This run uses the ASAP7 PDK with modified .lib files. The gates' delay, capacitance and power values were changed, so the results differ from those of the original ASAP7. The other PDK files (.lef, .gds, wire RC) are unchanged.

==> src/rtl/rr_arbiter_n.sv <==
// N-way round-robin arbiter with registered one-hot grant,
// per-owner hold limit with preemption, and per-requester mask.
module rr_arbiter_n #(
    parameter int N        = 4,
    parameter int HOLD_MAX = 8,
    localparam int IW      = (N > 1) ? $clog2(N) : 1,
    localparam int CW      = $clog2(HOLD_MAX + 1)
) (
    input  logic          clk,
    input  logic          rst,
    input  logic [N-1:0]  req,
    input  logic [N-1:0]  mask,
    output logic [N-1:0]  grant,
    output logic          grant_valid,
    output logic [IW-1:0] grant_idx,
    output logic          preempt
);

    localparam logic [0:0] IDLE  = 1'b0;
    localparam logic [0:0] GRANT = 1'b1;

    logic [0:0]    state, state_n;
    logic [IW-1:0] ptr, ptr_n;
    logic [CW-1:0] hold_cnt, hold_n;
    logic [IW-1:0] idx_n;
    logic          valid_n;
    logic          pre_n;
    logic [N-1:0]  grant_n;

    logic [N-1:0]  eff_req;
    logic          own_req;
    logic          oth_req;
    logic          at_max;
    logic [IW-1:0] nxt;
    logic [IW-1:0] win_ptr;
    logic [IW-1:0] win_nxt;

    // First set bit of r at s, s+1, ... wrapping modulo N.
    function automatic logic [IW-1:0] pick(
        input logic [N-1:0]  r,
        input logic [IW-1:0] s
    );
        logic [2*N-1:0] dbl;
        logic [IW-1:0]  w;
        logic           f;
        int             t;
        dbl = {r, r} >> s;
        w   = '0;
        f   = 1'b0;
        for (int i = 0; i < N; i++) begin
            if (!f && dbl[i]) begin
                f = 1'b1;
                t = int'(s) + i;
                if (t >= N) t = t - N;
                w = IW'(t);
            end
        end
        return w;
    endfunction

    assign eff_req = req & ~mask;
    assign own_req = |(eff_req & grant);
    assign oth_req = |(eff_req & ~grant);
    assign at_max  = (hold_cnt == CW'(HOLD_MAX));
    assign nxt     = (int'(grant_idx) == N - 1) ? '0 : grant_idx + 1'b1;
    assign win_ptr = pick(eff_req, ptr);
    assign win_nxt = pick(eff_req, nxt);

    always_comb begin
        state_n = state;
        ptr_n   = ptr;
        hold_n  = hold_cnt;
        idx_n   = grant_idx;
        valid_n = grant_valid;
        pre_n   = 1'b0;
        case (state)
            IDLE: begin
                if (|eff_req) begin
                    state_n = GRANT;
                    idx_n   = win_ptr;
                    valid_n = 1'b1;
                    hold_n  = CW'(1);
                end
            end
            GRANT: begin
                if (!own_req) begin
                    ptr_n = nxt;
                    if (oth_req) begin
                        idx_n  = win_nxt;
                        hold_n = CW'(1);
                    end else begin
                        state_n = IDLE;
                        idx_n   = '0;
                        valid_n = 1'b0;
                        hold_n  = '0;
                    end
                end else if (at_max && oth_req) begin
                    ptr_n  = nxt;
                    idx_n  = win_nxt;
                    hold_n = CW'(1);
                    pre_n  = 1'b1;
                end else if (!at_max) begin
                    hold_n = hold_cnt + 1'b1;
                end
            end
            default: begin
                state_n = IDLE;
                idx_n   = '0;
                valid_n = 1'b0;
                hold_n  = '0;
            end
        endcase
        grant_n = valid_n ? (N'(1) << idx_n) : '0;
    end

    always_ff @(posedge clk) begin
        if (rst) begin
            state       <= IDLE;
            ptr         <= '0;
            hold_cnt    <= '0;
            grant       <= '0;
            grant_valid <= 1'b0;
            grant_idx   <= '0;
            preempt     <= 1'b0;
        end else begin
            state       <= state_n;
            ptr         <= ptr_n;
            hold_cnt    <= hold_n;
            grant       <= grant_n;
            grant_valid <= valid_n;
            grant_idx   <= idx_n;
            preempt     <= pre_n;
        end
    end

endmodule

==> config.mk <==
export PLATFORM = asap7
export DESIGN_NAME = rr_arbiter_n
export DESIGN_NICKNAME = d
export VERILOG_FILES = /design/src/rtl/rr_arbiter_n.sv
export SDC_FILE = /design/constraint.sdc
export NUM_CORES = 1
export LEC_CHECK = 0
export BUFFER_PORTS_ARGS = -buffer_cell BUFx2_ASAP7_75t_R
export CAP_MARGIN = 0
export CORE_UTILIZATION = 59
export CORNER = WC
export CTS_BUF_LIST = BUFx4_ASAP7_75t_R BUFx8_ASAP7_75t_R
export CTS_CLUSTER_SIZE = 14
export DETAILED_ROUTE_END_ITERATION = 8
export PLACE_DENSITY = 0.84
export SYNTH_ARGS = -nofsm -noshare
export SYNTH_HDL_FRONTEND = slang
export SYNTH_SLANG_ARGS = --single-unit
export WC_NLDM_LIB_FILES = /design/modified/asap7sc7p5t_AO_RVT_SS_nldm_211120.lib /design/modified/asap7sc7p5t_INVBUF_RVT_SS_nldm_220122.lib /design/modified/asap7sc7p5t_OA_RVT_SS_nldm_211120.lib /design/modified/asap7sc7p5t_SIMPLE_RVT_SS_nldm_211120.lib /design/modified/asap7sc7p5t_SEQ_RVT_SS_nldm_220123.lib
==> constraint.sdc <==
# times in ps, capacitances in fF
create_clock -name clk -period 550 [get_ports clk]
set_input_delay 55 -clock clk [delete_from_list [all_inputs] [get_ports clk]]
set_output_delay 55 -clock clk [all_outputs]
set_load 5 [all_outputs]
==> asap7_excerpts/config.mk <==
# Some lines of asap7/config.mk
# The design's config.mk overrides what is set with ?=.
export DONT_USE_CELLS          = *x1p*_ASAP7* *xp*_ASAP7*
export DONT_USE_CELLS          += SDF* ICG*
export MIN_ROUTING_LAYER       ?= M2
export MIN_CLK_ROUTING_LAYER   ?= M4
export MAX_ROUTING_LAYER       ?= M7
==> asap7_excerpts/tech.lef <==
# Some lines of asap7/lef/asap7_tech_1x_201209.lef
LAYER M1
  TYPE ROUTING ;
  DIRECTION VERTICAL ;
  PITCH 0.036 ;
  WIDTH 0.018 ;
END M1
LAYER M2
  TYPE ROUTING ;
  DIRECTION HORIZONTAL ;
  WIDTH 0.018 ;
  PITCH 0.045 0.036 ;
END M2
LAYER M3
  TYPE ROUTING ;
  DIRECTION VERTICAL ;
  PITCH 0.036 ;
  WIDTH 0.018 ;
END M3
LAYER M4
  TYPE ROUTING ;
  DIRECTION HORIZONTAL ;
  PITCH 0.048 ;
  WIDTH 0.024 ;
END M4
LAYER M5
  TYPE ROUTING ;
  DIRECTION VERTICAL ;
  PITCH 0.048 ;
  WIDTH 0.024 ;
END M5
LAYER M6
  TYPE ROUTING ;
  DIRECTION HORIZONTAL ;
  PITCH 0.064 ;
  WIDTH 0.032 ;
END M6
LAYER M7
  TYPE ROUTING ;
  DIRECTION VERTICAL ;
  PITCH 0.064 ;
  WIDTH 0.032 ;
  TYPE ROUTING ;
  DIRECTION VERTICAL ;
END M7
# Some lines of asap7/lef/asap7sc7p5t_28_R_1x_220121a.lef
SITE asap7sc7p5t
  CLASS CORE ;
  SIZE 0.054 BY 0.270 ;
END asap7sc7p5t
==> asap7_excerpts/setRC.tcl <==
# Some lines of asap7/setRC.tcl
# kohm/um and fF/um, for estimates until the routed wires are extracted.
set_layer_rc -layer M2 -resistance 4.62311E-02 -capacitance 1.84542E-01
set_layer_rc -layer M3 -resistance 3.63251E-02 -capacitance 1.53955E-01
set_layer_rc -layer M4 -resistance 2.03083E-02 -capacitance 1.89434E-01
set_layer_rc -layer M5 -resistance 1.93005E-02 -capacitance 1.71593E-01
set_layer_rc -layer M6 -resistance 1.18619E-02 -capacitance 1.76146E-01
set_layer_rc -layer M7 -resistance 1.25311E-02 -capacitance 1.47030E-01
set_wire_rc -signal -resistance 3.23151E-02 -capacitance 1.73323E-01
set_wire_rc -clock -resistance 5.13971E-02 -capacitance 1.44549E-01
==> asap7_excerpts/modified/cells.lib <==
/* Modified .lib (not the original ASAP7 values) */
/* Excerpt of the modified library that the flow read. Cells: for some kinds of gate, the type with
   the most total area after synthesis of the first run. It also covers part of the worst setup path
   after layout of the first run. Some of that path's arcs have their delay table, with only the
   index points near the path's slews and loads. Further tables are examples, with their first few
   index points only. Units and nominal conditions, the same in each file, are given once. Other
   cells, attributes and tables are omitted. */
/* /design/modified/asap7sc7p5t_AO_RVT_SS_nldm_211120.lib (modified) */
library (asap7sc7p5t_AO_RVT_SS_nldm_211120) {
  delay_model : table_lookup;
  capacitive_load_unit (1,ff);
  leakage_power_unit : "1pW";
  time_unit : "1ps";
  voltage_unit : "1V";
  input_threshold_pct_fall : 50;
  input_threshold_pct_rise : 50;
  nom_voltage : 0.63;
  output_threshold_pct_fall : 50;
  output_threshold_pct_rise : 50;
  slew_lower_threshold_pct_fall : 10;
  slew_lower_threshold_pct_rise : 10;
  slew_upper_threshold_pct_fall : 90;
  slew_upper_threshold_pct_rise : 90;
  lu_table_template (delay_template_7x7_x1) {
    variable_1 : input_net_transition;
    variable_2 : total_output_net_capacitance;
  }
  power_lut_template (power_template_7x7_x1) {
    variable_1 : input_transition_time;
    variable_2 : total_output_net_capacitance;
  }
  cell (AO21x1_ASAP7_75t_R) {
    area : 0.08748;
    leakage_power () {
      value : 2887.98;
    }
    pin (Y) {
      direction : output;
      function : "(A1 * A2) + (B)";
      timing () {
        related_pin : "A1";
        timing_sense : positive_unate;
        timing_type : combinational;
        cell_rise (delay_template_7x7_x1) {
          index_1 ("5, 10");
          index_2 ("0.72, 1.44, 2.88");
          values ( \
            "20.8508, 25.2878, 33.4623", \
            "21.9178, 26.3574, 34.5307" \
          );
        }
      }
      internal_power () {
        related_pin : "B";
        when : "(!A1 * !A2)";
        rise_power (power_template_7x7_x1) {
          index_1 ("5, 10, 20");
          index_2 ("0.72, 1.44, 2.88");
          values ( \
            "0.0569715, 0.0588404, 0.0602687", \
            "0.0553212, 0.0572625, 0.0588257", \
            "0.052287, 0.0540046, 0.0559495" \
          );
        }
      }
    }
    pin (A1) {
      direction : input;
      capacitance : 0.710018;
    }
    pin (A2) {
      direction : input;
      capacitance : 0.728988;
    }
    pin (B) {
      direction : input;
      capacitance : 0.730215;
    }
  }
}
/* /design/modified/asap7sc7p5t_INVBUF_RVT_SS_nldm_220122.lib (modified) */
library (asap7sc7p5t_INVBUF_RVT_SS_nldm_211120) {
  lu_table_template (delay_template_7x7_x1) {
    variable_1 : input_net_transition;
    variable_2 : total_output_net_capacitance;
  }
  cell (BUFx2_ASAP7_75t_R) {
    area : 0.0729;
    leakage_power () {
      value : 3828.38;
    }
    pin (Y) {
      direction : output;
      function : "A";
      timing () {
        related_pin : "A";
        timing_sense : positive_unate;
        timing_type : combinational;
        cell_rise (delay_template_7x7_x1) {
          index_1 ("5, 10");
          index_2 ("1.44, 2.88");
          values ( \
            "16.8409, 20.4963", \
            "18.1499, 21.8217" \
          );
        }
      }
    }
    pin (A) {
      direction : input;
      capacitance : 0.592605;
    }
  }
  cell (INVx1_ASAP7_75t_R) {
    area : 0.04374;
    leakage_power () {
      value : 1103.17;
    }
    pin (Y) {
      direction : output;
      function : "!A";
    }
    pin (A) {
      direction : input;
      capacitance : 0.54404;
    }
  }
  cell (INVx2_ASAP7_75t_R) {
    area : 0.05832;
    pin (Y) {
      direction : output;
      function : "!A";
      timing () {
        related_pin : "A";
        timing_sense : negative_unate;
        timing_type : combinational;
        cell_fall (delay_template_7x7_x1) {
          index_1 ("80, 160, 320");
          index_2 ("1.44, 2.88, 5.76");
          values ( \
            "22.1439, 29.9817, 41.5742", \
            "29.7994, 40.5965, 56.8946", \
            "39.9015, 55.2082, 77.9829" \
          );
        }
      }
    }
    pin (A) {
      direction : input;
      capacitance : 1.0428;
    }
  }
}
/* /design/modified/asap7sc7p5t_OA_RVT_SS_nldm_211120.lib (modified) */
library (asap7sc7p5t_OA_RVT_SS_nldm_211120) {
  lu_table_template (delay_template_7x7_x1) {
    variable_1 : input_net_transition;
    variable_2 : total_output_net_capacitance;
  }
  cell (OA211x2_ASAP7_75t_R) {
    area : 0.11664;
    leakage_power () {
      value : 5701.59;
    }
    pin (Y) {
      direction : output;
      function : "(A1 * B * C) + (A2 * B * C)";
    }
    pin (A1) {
      direction : input;
      capacitance : 0.434417;
    }
    pin (A2) {
      direction : input;
      capacitance : 0.462147;
    }
    pin (B) {
      direction : input;
      capacitance : 0.350344;
    }
    pin (C) {
      direction : input;
      capacitance : 0.36015;
    }
  }
  cell (OA31x2_ASAP7_75t_R) {
    area : 0.2187;
    pin (Y) {
      direction : output;
      function : "(A1 * B1) + (A2 * B1) + (A3 * B1)";
      timing () {
        related_pin : "A3";
        timing_sense : positive_unate;
        timing_type : combinational;
        cell_fall (delay_template_7x7_x1) {
          index_1 ("20, 40");
          index_2 ("1.44, 2.88, 5.76");
          values ( \
            "37.6689, 42.7611, 51.0525", \
            "42.739, 47.8031, 56.1029" \
          );
        }
      }
    }
    pin (A1) {
      direction : input;
      capacitance : 0.788304;
    }
    pin (A2) {
      direction : input;
      capacitance : 0.792393;
    }
    pin (A3) {
      direction : input;
      capacitance : 0.963926;
    }
    pin (B1) {
      direction : input;
      capacitance : 0.447512;
    }
  }
}
/* /design/modified/asap7sc7p5t_SIMPLE_RVT_SS_nldm_211120.lib (modified) */
library (asap7sc7p5t_SIMPLE_RVT_SS_nldm_211120) {
  lu_table_template (delay_template_7x7_x1) {
    variable_1 : input_net_transition;
    variable_2 : total_output_net_capacitance;
  }
  power_lut_template (power_template_7x7_x1) {
    variable_1 : input_transition_time;
    variable_2 : total_output_net_capacitance;
  }
  cell (AND3x1_ASAP7_75t_R) {
    area : 0.08748;
    leakage_power () {
      value : 3302.08;
    }
    pin (Y) {
      direction : output;
      function : "(A * B * C)";
      internal_power () {
        related_pin : "C";
        rise_power (power_template_7x7_x1) {
          index_1 ("5, 10, 20");
          index_2 ("0.72, 1.44");
          values ( \
            "0.0880404, 0.091312", \
            "0.0859393, 0.0891382", \
            "0.0830125, 0.086009" \
          );
        }
      }
    }
    pin (A) {
      direction : input;
      capacitance : 0.570615;
    }
    pin (B) {
      direction : input;
      capacitance : 0.531578;
    }
    pin (C) {
      direction : input;
      capacitance : 0.530757;
    }
  }
  cell (AND3x2_ASAP7_75t_R) {
    area : 0.10206;
    pin (Y) {
      direction : output;
      function : "(A * B * C)";
      timing () {
        related_pin : "B";
        timing_sense : positive_unate;
        timing_type : combinational;
        cell_rise (delay_template_7x7_x1) {
          index_1 ("40, 80");
          index_2 ("1.44, 2.88");
          values ( \
            "54.1961, 61.3271", \
            "63.9296, 71.3585" \
          );
        }
      }
    }
    pin (A) {
      direction : input;
      capacitance : 0.569991;
    }
    pin (B) {
      direction : input;
      capacitance : 0.529861;
    }
    pin (C) {
      direction : input;
      capacitance : 0.563911;
    }
  }
  cell (MAJx2_ASAP7_75t_R) {
    area : 0.13122;
    leakage_power () {
      value : 6134.68;
    }
    pin (Y) {
      direction : output;
      function : "(A * B) + (A * C) + (B * C)";
      timing () {
        related_pin : "A";
        timing_sense : positive_unate;
        timing_type : combinational;
        cell_rise (delay_template_7x7_x1) {
          index_1 ("5, 10, 20");
          index_2 ("1.44, 2.88");
          values ( \
            "24.4167, 28.9516", \
            "25.5913, 30.1135", \
            "28.053, 32.5654" \
          );
        }
      }
    }
    pin (A) {
      direction : input;
      capacitance : 0.711526;
    }
    pin (B) {
      direction : input;
      capacitance : 1.33917;
    }
    pin (C) {
      direction : input;
      capacitance : 1.12975;
    }
  }
  cell (NAND2x1_ASAP7_75t_R) {
    area : 0.08748;
    leakage_power () {
      value : 1448.26;
    }
    pin (Y) {
      direction : output;
      function : "(!A) + (!B)";
    }
    pin (A) {
      direction : input;
      capacitance : 1.3411;
    }
    pin (B) {
      direction : input;
      capacitance : 1.34044;
    }
  }
  cell (NAND3x1_ASAP7_75t_R) {
    area : 0.16038;
    pin (Y) {
      direction : output;
      function : "(!A) + (!B) + (!C)";
      timing () {
        related_pin : "B";
        timing_sense : negative_unate;
        timing_type : combinational;
        cell_rise (delay_template_7x7_x1) {
          index_1 ("40, 80");
          index_2 ("1.44, 2.88");
          values ( \
            "24.1767, 30.6882", \
            "32.6298, 40.7094" \
          );
        }
      }
    }
    pin (A) {
      direction : input;
      capacitance : 1.74768;
    }
    pin (B) {
      direction : input;
      capacitance : 1.69811;
    }
    pin (C) {
      direction : input;
      capacitance : 1.62296;
    }
  }
  cell (NOR2x1_ASAP7_75t_R) {
    area : 0.08748;
    leakage_power () {
      value : 2691.53;
    }
    pin (Y) {
      direction : output;
      function : "(!A * !B)";
      timing () {
        related_pin : "A";
        timing_sense : negative_unate;
        timing_type : combinational;
        cell_rise (delay_template_7x7_x1) {
          index_1 ("5, 10, 20");
          index_2 ("0.72, 1.44, 2.88");
          values ( \
            "9.06405, 12.0866, 18.0658", \
            "10.1249, 13.1699, 19.1736", \
            "11.9614, 15.0292, 21.0694" \
          );
        }
      }
    }
    pin (A) {
      direction : input;
      capacitance : 1.17526;
    }
    pin (B) {
      direction : input;
      capacitance : 1.19457;
    }
  }
  cell (OR3x1_ASAP7_75t_R) {
    area : 0.08748;
    leakage_power () {
      value : 1538.23;
    }
    pin (Y) {
      direction : output;
      function : "(A) + (B) + (C)";
    }
    pin (A) {
      direction : input;
      capacitance : 0.763359;
    }
    pin (B) {
      direction : input;
      capacitance : 0.710155;
    }
    pin (C) {
      direction : input;
      capacitance : 0.710879;
    }
  }
  cell (OR4x1_ASAP7_75t_R) {
    area : 0.10206;
    pin (Y) {
      direction : output;
      function : "(A) + (B) + (C) + (D)";
      timing () {
        related_pin : "D";
        timing_sense : positive_unate;
        timing_type : combinational;
        cell_fall (delay_template_7x7_x1) {
          index_1 ("5, 10, 20");
          index_2 ("2.88, 5.76");
          values ( \
            "61.5818, 75.6134", \
            "62.4271, 76.4749", \
            "63.9391, 77.984" \
          );
        }
      }
    }
    pin (A) {
      direction : input;
      capacitance : 0.770043;
    }
    pin (B) {
      direction : input;
      capacitance : 0.708733;
    }
    pin (C) {
      direction : input;
      capacitance : 0.703136;
    }
    pin (D) {
      direction : input;
      capacitance : 0.729675;
    }
  }
  cell (XNOR2x2_ASAP7_75t_R) {
    area : 0.16038;
    leakage_power () {
      value : 5674.33;
    }
    pin (Y) {
      direction : output;
      function : "(A * B) + (!A * !B)";
      timing () {
        related_pin : "A";
        timing_sense : positive_unate;
        timing_type : combinational;
        when : "B";
        cell_rise (delay_template_7x7_x1) {
          index_1 ("5, 10, 20");
          index_2 ("1.44, 2.88, 5.76");
          values ( \
            "33.1927, 39.3184, 49.9026", \
            "34.5702, 40.6981, 51.2833", \
            "37.2852, 43.4018, 53.9903" \
          );
        }
      }
    }
    pin (A) {
      direction : input;
      capacitance : 1.18187;
    }
    pin (B) {
      direction : input;
      capacitance : 1.12502;
    }
  }
}
/* /design/modified/asap7sc7p5t_SEQ_RVT_SS_nldm_220123.lib (modified) */
library (asap7sc7p5t_SEQ_RVT_SS_nldm_220123) {
  lu_table_template (delay_template_7x7) {
    variable_1 : input_net_transition;
    variable_2 : total_output_net_capacitance;
  }
  power_lut_template (passive_power_template_7x1) {
    variable_1 : input_transition_time;
  }
  cell (DFFHQNx1_ASAP7_75t_R) {
    area : 0.2916;
    leakage_power () {
      value : 6107.59;
    }
    pin (QN) {
      direction : output;
      function : "IQN";
      timing () {
        related_pin : "CLK";
        timing_sense : non_unate;
        timing_type : rising_edge;
        cell_rise (delay_template_7x7) {
          index_1 ("20, 40");
          index_2 ("5.76, 11.52, 23.04");
          values ( \
            "94.8256, 125.981, 186.615", \
            "100.397, 131.556, 192.201" \
          );
        }
      }
    }
    pin (CLK) {
      direction : input;
      capacitance : 0.477903;
      internal_power () {
        when : "(!D * !QN)";
        fall_power (passive_power_template_7x1) {
          index_1 ("5, 10, 20");
          values ( \
            "0.38812, 0.386311, 0.382788" \
          );
        }
      }
    }
    pin (D) {
      direction : input;
      capacitance : 0.561457;
    }
    ff (IQN,IQNN) {
      clocked_on : "CLK";
      next_state : "!D";
    }
  }
}
Results with the modified .lib:
## The excerpt's cells in the synthesized netlist of the first run

Instances and area:

| cell | count | area (µm²) |
|---|---|---|
| DFFHQNx1 | 15 | 4.374 |
| AND3x1 | 12 | 1.050 |
| AO21x1 | 12 | 1.050 |
| OA211x2 | 9 | 1.050 |
| INVx1 | 16 | 0.700 |
| NAND2x1 | 7 | 0.612 |
| OR3x1 | 7 | 0.612 |
| NAND3x1 | 2 | 0.321 |
| OR4x1 | 3 | 0.306 |
| INVx2 | 5 | 0.292 |
| NOR2x1 | 3 | 0.262 |
| BUFx2 | 3 | 0.219 |
| OA31x2 | 1 | 0.219 |
| AND3x2 | 2 | 0.204 |
| XNOR2x2 | 1 | 0.160 |
| MAJx2 | 1 | 0.131 |
| types not in the excerpt (27) | 59 | 7.144 |
| all cells | 158 | 18.706 |

## Worst setup path after layout of the first run, arc by arc

Loads are pin plus wire capacitance. Wire resistance can move a delay away from a plain table lookup.

- Kind: register -> register
- Launch clock arrival: 49.0 ps

Arc by arc:

| cell | pins | edge in and out | input wire delay (ps) | slew at the input (ps) | output load (fF) | arc delay (ps) | output arrival (ps) |
|---|---|---|---|---|---|---|---|
| DFFHQNx1 | CLK->QN | rise->rise | 0.0 | 21.1 | 7.64 | 104.9 | 153.8 |
| INVx2 | A->Y | rise->fall | 0.9 | 104.4 | 5.15 | 43.3 | 198.1 |
| OA211x2 | B->Y | fall->fall | 0.2 | 49.8 | 0.56 | 60.7 | 259.0 |
| AND3x1 | C->Y | fall->fall | 0.0 | 18.7 | 1.80 | 36.2 | 295.2 |
| OA31x2 | A3->Y | fall->fall | 0.1 | 25.9 | 0.80 | 36.9 | 332.2 |
| OR4x1 | D->Y | fall->fall | 0.1 | 16.0 | 3.24 | 65.0 | 397.3 |
| NAND3x1 | B->Y | fall->rise | 0.2 | 41.4 | 2.75 | 30.4 | 427.9 |
| AND3x2 | B->Y | rise->rise | 0.1 | 41.1 | 0.87 | 51.6 | 479.7 |

- Arrival time: 479.8 ps
- Data required time: 584.4 ps
- Setup slack: 104.6 ps

Results with the modified .lib:
==> flow_summary.ini, run 1 <==
[outcome]
status = finished, final reports clean

[finish]
seq_area_um2 = 4.374
final_core_util_pct = 69.71
area_growth_pct = 11.93
fin_nets = 184
antenna_cells = 0
fill_cells = 184
multi_input_area_um2 = 12.45
drive_gt1_share_pct = 43.93

[synthesis]
synth_common_cells = INVx1, DFFHQNx1, AND3x1, AO21x1, OA211x2
synth_comb_area_leader = compound AO/OA/AOI/OAI gates
yosysTopAreaCell = DFFHQNx1
yosys_warnings = 1
avgSynthCellArea_um2 = 0.1184
yosysMostFrequentCell = INVx1
seq_area_frac_synth_pct = 23.38
synth_compound_area_share_pct = 32.11
synth_top_area_share_pct = 23.38
yosysUniqueCellTypes = 43
synth-xor-area-share_pct = 1.715
synth_cells = 158
synth_seq_cells = 15
async_flop_share_pct = 0
synthTopCellsByArea = DFFHQNx1, AND3x1, AO21x1
netlist_area_um2 = 18.71
synthAdderAreaFrac_pct = 0.7015
synth_nets = 168
synth_ff_type = DFFHQNx1
synth_simple_gate_area_share_pct = 32.03

[routing]
vias = 1590
first_pass_iters = 4
wl_m2_um = 135
wl_m3_um = 220
m4_length_um = 43
wire_per_inst_um = 1.915
drt-initial-drc-count = 23
postRouteAntennaNets = 0
drc = 0
routed_via_density = 7.465
drt_wl_total_um = 408

[critical_path]
worstSetupPathType = reg -> reg
critPathMaxStageDelay_ps = 105
cp.required_ps = 584
worst_setup_path_end_kind = flop
cp_slowest_cell = DFFHQNx1
crit_chain = INVx2 -> OA211x2 -> AND3x1 -> OA31x2 -> OR4x1 -> NAND3x1 -> AND3x2
worstPathArrival_ps = 480
critPathLaunchType = flop
crit_fanout = 8

[worst_hold_path]
hold_class = in -> reg

[sta]
holdWs_ps = 25.48
max_freq_mhz = 2245
rsz0062_at_grt = no
finClkSkew_ps = 3.458
fin_crit_sh_pct = 80.98
min_period_ps = 445.4
slew_headroom_pct = 67.38
final-max-slew-violation-count = 0
hold_viol_final = 0
setup_viol = 0
finalSetupTns_ps = 0
worst_pin_slew_ps = 104.4

[place]
io_buffers = 17
hpwlAfterDp_um = 327.5
gp_congestion = 0.5333

[global_routing]
grt_pass1_vias = 1489
grt_pass1_wl_um = 680
track_usage_pct = 8.947
grt-ovfl-total = 0
grt_max_degree = 12

[power]
p_leak_nw = 479.2
internal_power_w = 0.00005513
power_w = 0.00009544
swShare_pct = 41.73
seqPwrFrac_pct = 31.6
p_per_area_nw_per_um2 = 4558
ir_drop_v = 0.003131
pwr-share-clk_pct = 20.8
combinationalPowerShare_pct = 47.6
p_switching_w = 0.00003982

[cts]
hold_buffers = 0
tritoncts = built
clkTransAtPathRegs_ps = 23
cts_max_path_buffers = 2
postCtsSetupBuffers = 0
htreeDepth = 1
clkLatencyLatePin_ps = 50
numCtsBuffers = 3
cts-resized-gates = 0
cts_root_buf = BUFx4
clock_sinks = 15

[floorplan]
die_area_um2 = 58.22
ios = 18
dieHeight_um = 7.630
die_x_um = 7.630
core_region_area_um2 = 30.03
start_util_pct = 62.28
core.rowCount = 20

[flow_run]
drv_cap = 0
## final cells by class
| type | instances | share of cell area (%) |
|---|---|---|
| clock buffers | 3 | 1.462 |
| clock inverters | 1 | 0.4875 |
| well taps | 40 | 5.571 |
| inverters | 24 | 5.850 |
| flip-flops and latches | 15 | 20.89 |
| multi-input cells | 112 | 59.47 |
| repair buffers | 18 | 6.267 |
## layout by cell type, fill, tap and decap left out, types with 5 or more instances in the layout
master,instances
AND3x1,12
NAND2x1,7
DFFHQNx1,15
INVx2,5
INVx1,16
OR3x1,7
OA21x2,8
AND2x2,7
AO21x1,12
BUFx2,18
AO221x1,5
OA211x2,9
## registers in the layout, indices dropped and copies added (netlist names)
name         flops
state            1
preempt          1
ptr              2
grant_idx        2
grant            4
hold_cnt         4
grant_valid      1
## metrics by stage
stage | std cells | setup slack (ps) | area [µm²]
after global routing | 213 | 98.02 | 20.94
after floorplan | 158 | 133.4 | 18.71
after detailed placement | 209 | 104.5 | 20.53
final | 213 | 104.6 | 20.94
after global placement | 209 | 113.0 | 20.53
after CTS | 213 | 108.6 | 20.94
## path summary, 6_finish.rpt
path                                 from                     end  slack [ps]  depth (start not counted)
hold / removal                        rst        state$_SDFF_PP0_          25                          2
hold reg to reg    grant_valid$_SDFF_PP0_  grant_valid$_SDFF_PP0_          95                          2
setup reg to reg  grant_idx[1]$_SDFF_PP0_     grant[0]$_SDFF_PP0_         105                          7
setup / recovery  grant_idx[1]$_SDFF_PP0_     grant[0]$_SDFF_PP0_         105                          7
## routing by layer
layer	track usage, %	share of wire [%]	vias up
M7	0	0	-
M6	0	0	0
M5	2.742	2.2	0
M4	1.908	11	16
M3	19.42	54	113
M2	19.11	33	841
M1	-	-	620
## critical path: cells and delay by family (launching register included)
kind / cells / cell delay [ps]
buffers and inverters: 1 / 43
AO/OA/AOI/OAI: 2 / 98
AND/OR/NAND/NOR: 4 / 183
flip-flops: 1 / 105
## cells by family after synthesis
kind of cell,Yosys count
AND/OR/NAND/NOR,59
adder cells (fa/ha/maj),1
flip-flops,15
buffers and inverters,31
AO/OA/AOI/OAI,50
XOR/XNOR,2
## power by group through the flow
stage / clock [W] / sequential, W / combinational, W
5_1_grt: 0.0000207 / 0.0000304 / 0.0000469
3_5_place_dp: 0 / 0.0000308 / 0.0000449
6_report: 0.0000198 / 0.0000302 / 0.0000454
3_3_place_gp: 0 / 0.0000307 / 0.0000442
2_1_floorplan: 0 / 0.0000295 / 0.0000395
4_1_cts: 0.0000201 / 0.0000301 / 0.0000450
Power figures use the tool's default switching activity.
==> run 2, diff against run 1 <==
- clock period: 550 -> 433 ps (I/O delays scaled with it)
Results with the modified .lib:
==> run 2 against run 1 <==
  * Critical path depth is the same
  * Combinational power grew 43%
  * Design area grew 5.3%
  * Sequential share of layout area shrank 1.1 points
  * Sequential cell count is the same
  * Die area is the same
  * Clock skew grew 0.057 ps
  * Sequential power grew 21%
  * Non-clock buffer count grew 14
  * Register-to-register slack lost 90 ps
  * Critical path type unchanged
  * Via count grew 5.9%
==> flow_summary.ini, run 2 (same netlist as run 1, synthesis figures left out) <==
[routing]
first_pass_iters = 4
m4_length_um = 50
wl_m3_um = 224
drc = 0
drt-initial-drc-count = 49
vias = 1684
postRouteAntennaNets = 0
drt_wl_total_um = 428
wl_m2_um = 134
wire_per_inst_um = 1.885
route.top_layer_used = M5
routed_via_density = 7.419

[cts]
hold_buffers = 0
clkTransAtPathRegs_ps = 23
postCtsSetupBuffers = 0
tritoncts = built
cts_max_path_buffers = 2
numCtsBuffers = 3
clkLatencyLatePin_ps = 51
cts-resized-gates = 0
htreeDepth = 1
clock_sinks = 15
cts_root_buf = BUFx4

[finish]
antenna_cells = 0
final_cell_mix = BUFx2, INVx1, DFFHQNx1
mostFrequentLayoutCell = BUFx2
fill_cells = 171
drive_gt1_share_pct = 48.13
seq_area_um2 = 4.374
largestRegisters = grant (4), hold_cnt (4)
fin_nets = 198
area_growth_pct = 17.85
multi_input_area_um2 = 12.45

[critical_path]
cp.required_ps = 466
worst_setup_path_end_kind = flop
critPathLaunchType = flop
crit_chain = INVx1 -> AND4x1 -> AO21x1 -> AND5x1 -> OR4x2 -> AND2x2 -> AND5x1
worstPathArrival_ps = 452
worstReg2RegStart = hold_cnt[3]$_SDFFE_PP0P_
cp_slowest_cell = DFFHQNx1
startpoint = hold_cnt[3]$_SDFFE_PP0P_
crit_top_cell = AND5x1
worstSetupPathType = reg -> reg
crit_fanout = 3
critPathMaxStageDelay_ps = 74

[sta]
final-max-slew-violation-count = 0
worst_pin_slew_ps = 74.23
rsz0062_at_grt = no
min_period_ps = 418.8
setup_viol = 0
hold_viol_final = 0
slew_headroom_pct = 76.80
max_freq_mhz = 2388
finClkSkew_ps = 3.515
setup_slack_ps = 14.16
fin_crit_sh_pct = 96.73
finalSetupTns_ps = 0

[floorplan]
dieHeight_um = 7.630
start_util_pct = 62.28
ios = 18
die_x_um = 7.630
core.rowCount = 20
core_region_area_um2 = 30.03
die_area_um2 = 58.22

[global_routing]
grt_pass1_wl_um = 715
grt_max_degree = 12
grt_pass1_vias = 1559
track_usage_pct = 9.399
grt-ovfl-total = 0

[power]
power_w = 0.0001268
p_per_area_nw_per_um2 = 5752
p_leak_nw = 515.2
ir_drop_v = 0.003391

[worst_hold_path]
hold_path_startpoint = rst
hold_class = in -> reg

[place]
hpwlAfterDp_um = 346.8
place_ws_ps = 12.65
gp_congestion = 0.5746
io_buffers = 17

[outcome]
status = finished, final reports clean

[flow_run]
drv_cap = 0
run 2: where the power goes:
group          switching [W]  total [W]  internal, W
Clock              0.0000126  0.0000256    0.0000129
Combinational      0.0000362  0.0000648    0.0000282
Sequential        0.00000349  0.0000364    0.0000328
run 2: area by class of cell:
type | instances | area share, %
clock buffers | 3 | 1.389
multi-input cells | 112 | 56.48
repair buffers | 32 | 10.98
well taps | 40 | 5.291
inverters | 24 | 5.556
clock inverters | 1 | 0.4630
flip-flops and latches | 15 | 19.84
run 2: critical path: cells and delay by family, from the launching register on:
family | cells | cell delay (ps)
AO/OA/AOI/OAI | 1 | 36
buffers and inverters | 1 | 24
flip-flops | 1 | 74
AND/OR/NAND/NOR | 5 | 267
run 2: layer usage:
metal	vias up	global-route usage, %
M4	27	1.767
M6	0	0
M5	0	3.319
M2	861	19.58
M1	648	-
M7	-	0
M3	148	20.71
run 2: path summary, 6_finish.rpt:
path,end,slack (ps),depth (start not counted)
max,grant[3]$_SDFF_PP0_,14,7
min,state$_SDFF_PP0_,13,2
max reg2reg,grant[3]$_SDFF_PP0_,14,7
min reg2reg,grant_valid$_SDFF_PP0_,95,2
run 2: per-stage QoR:
step / instance area [µm²] / util [%] / instances / hold slack (ps)
floorplan: 18.71 / - / 158 / 37.37
global placement: 21.64 / 72.04 / 223 / 67.89
detailed placement: 21.64 / 72.04 / 223 / 68.44
CTS: 22.05 / 73.40 / 227 / 12.79
global route: 22.05 / 73.40 / 227 / 13.10
finish: 22.05 / 73.40 / 227 / 13.10
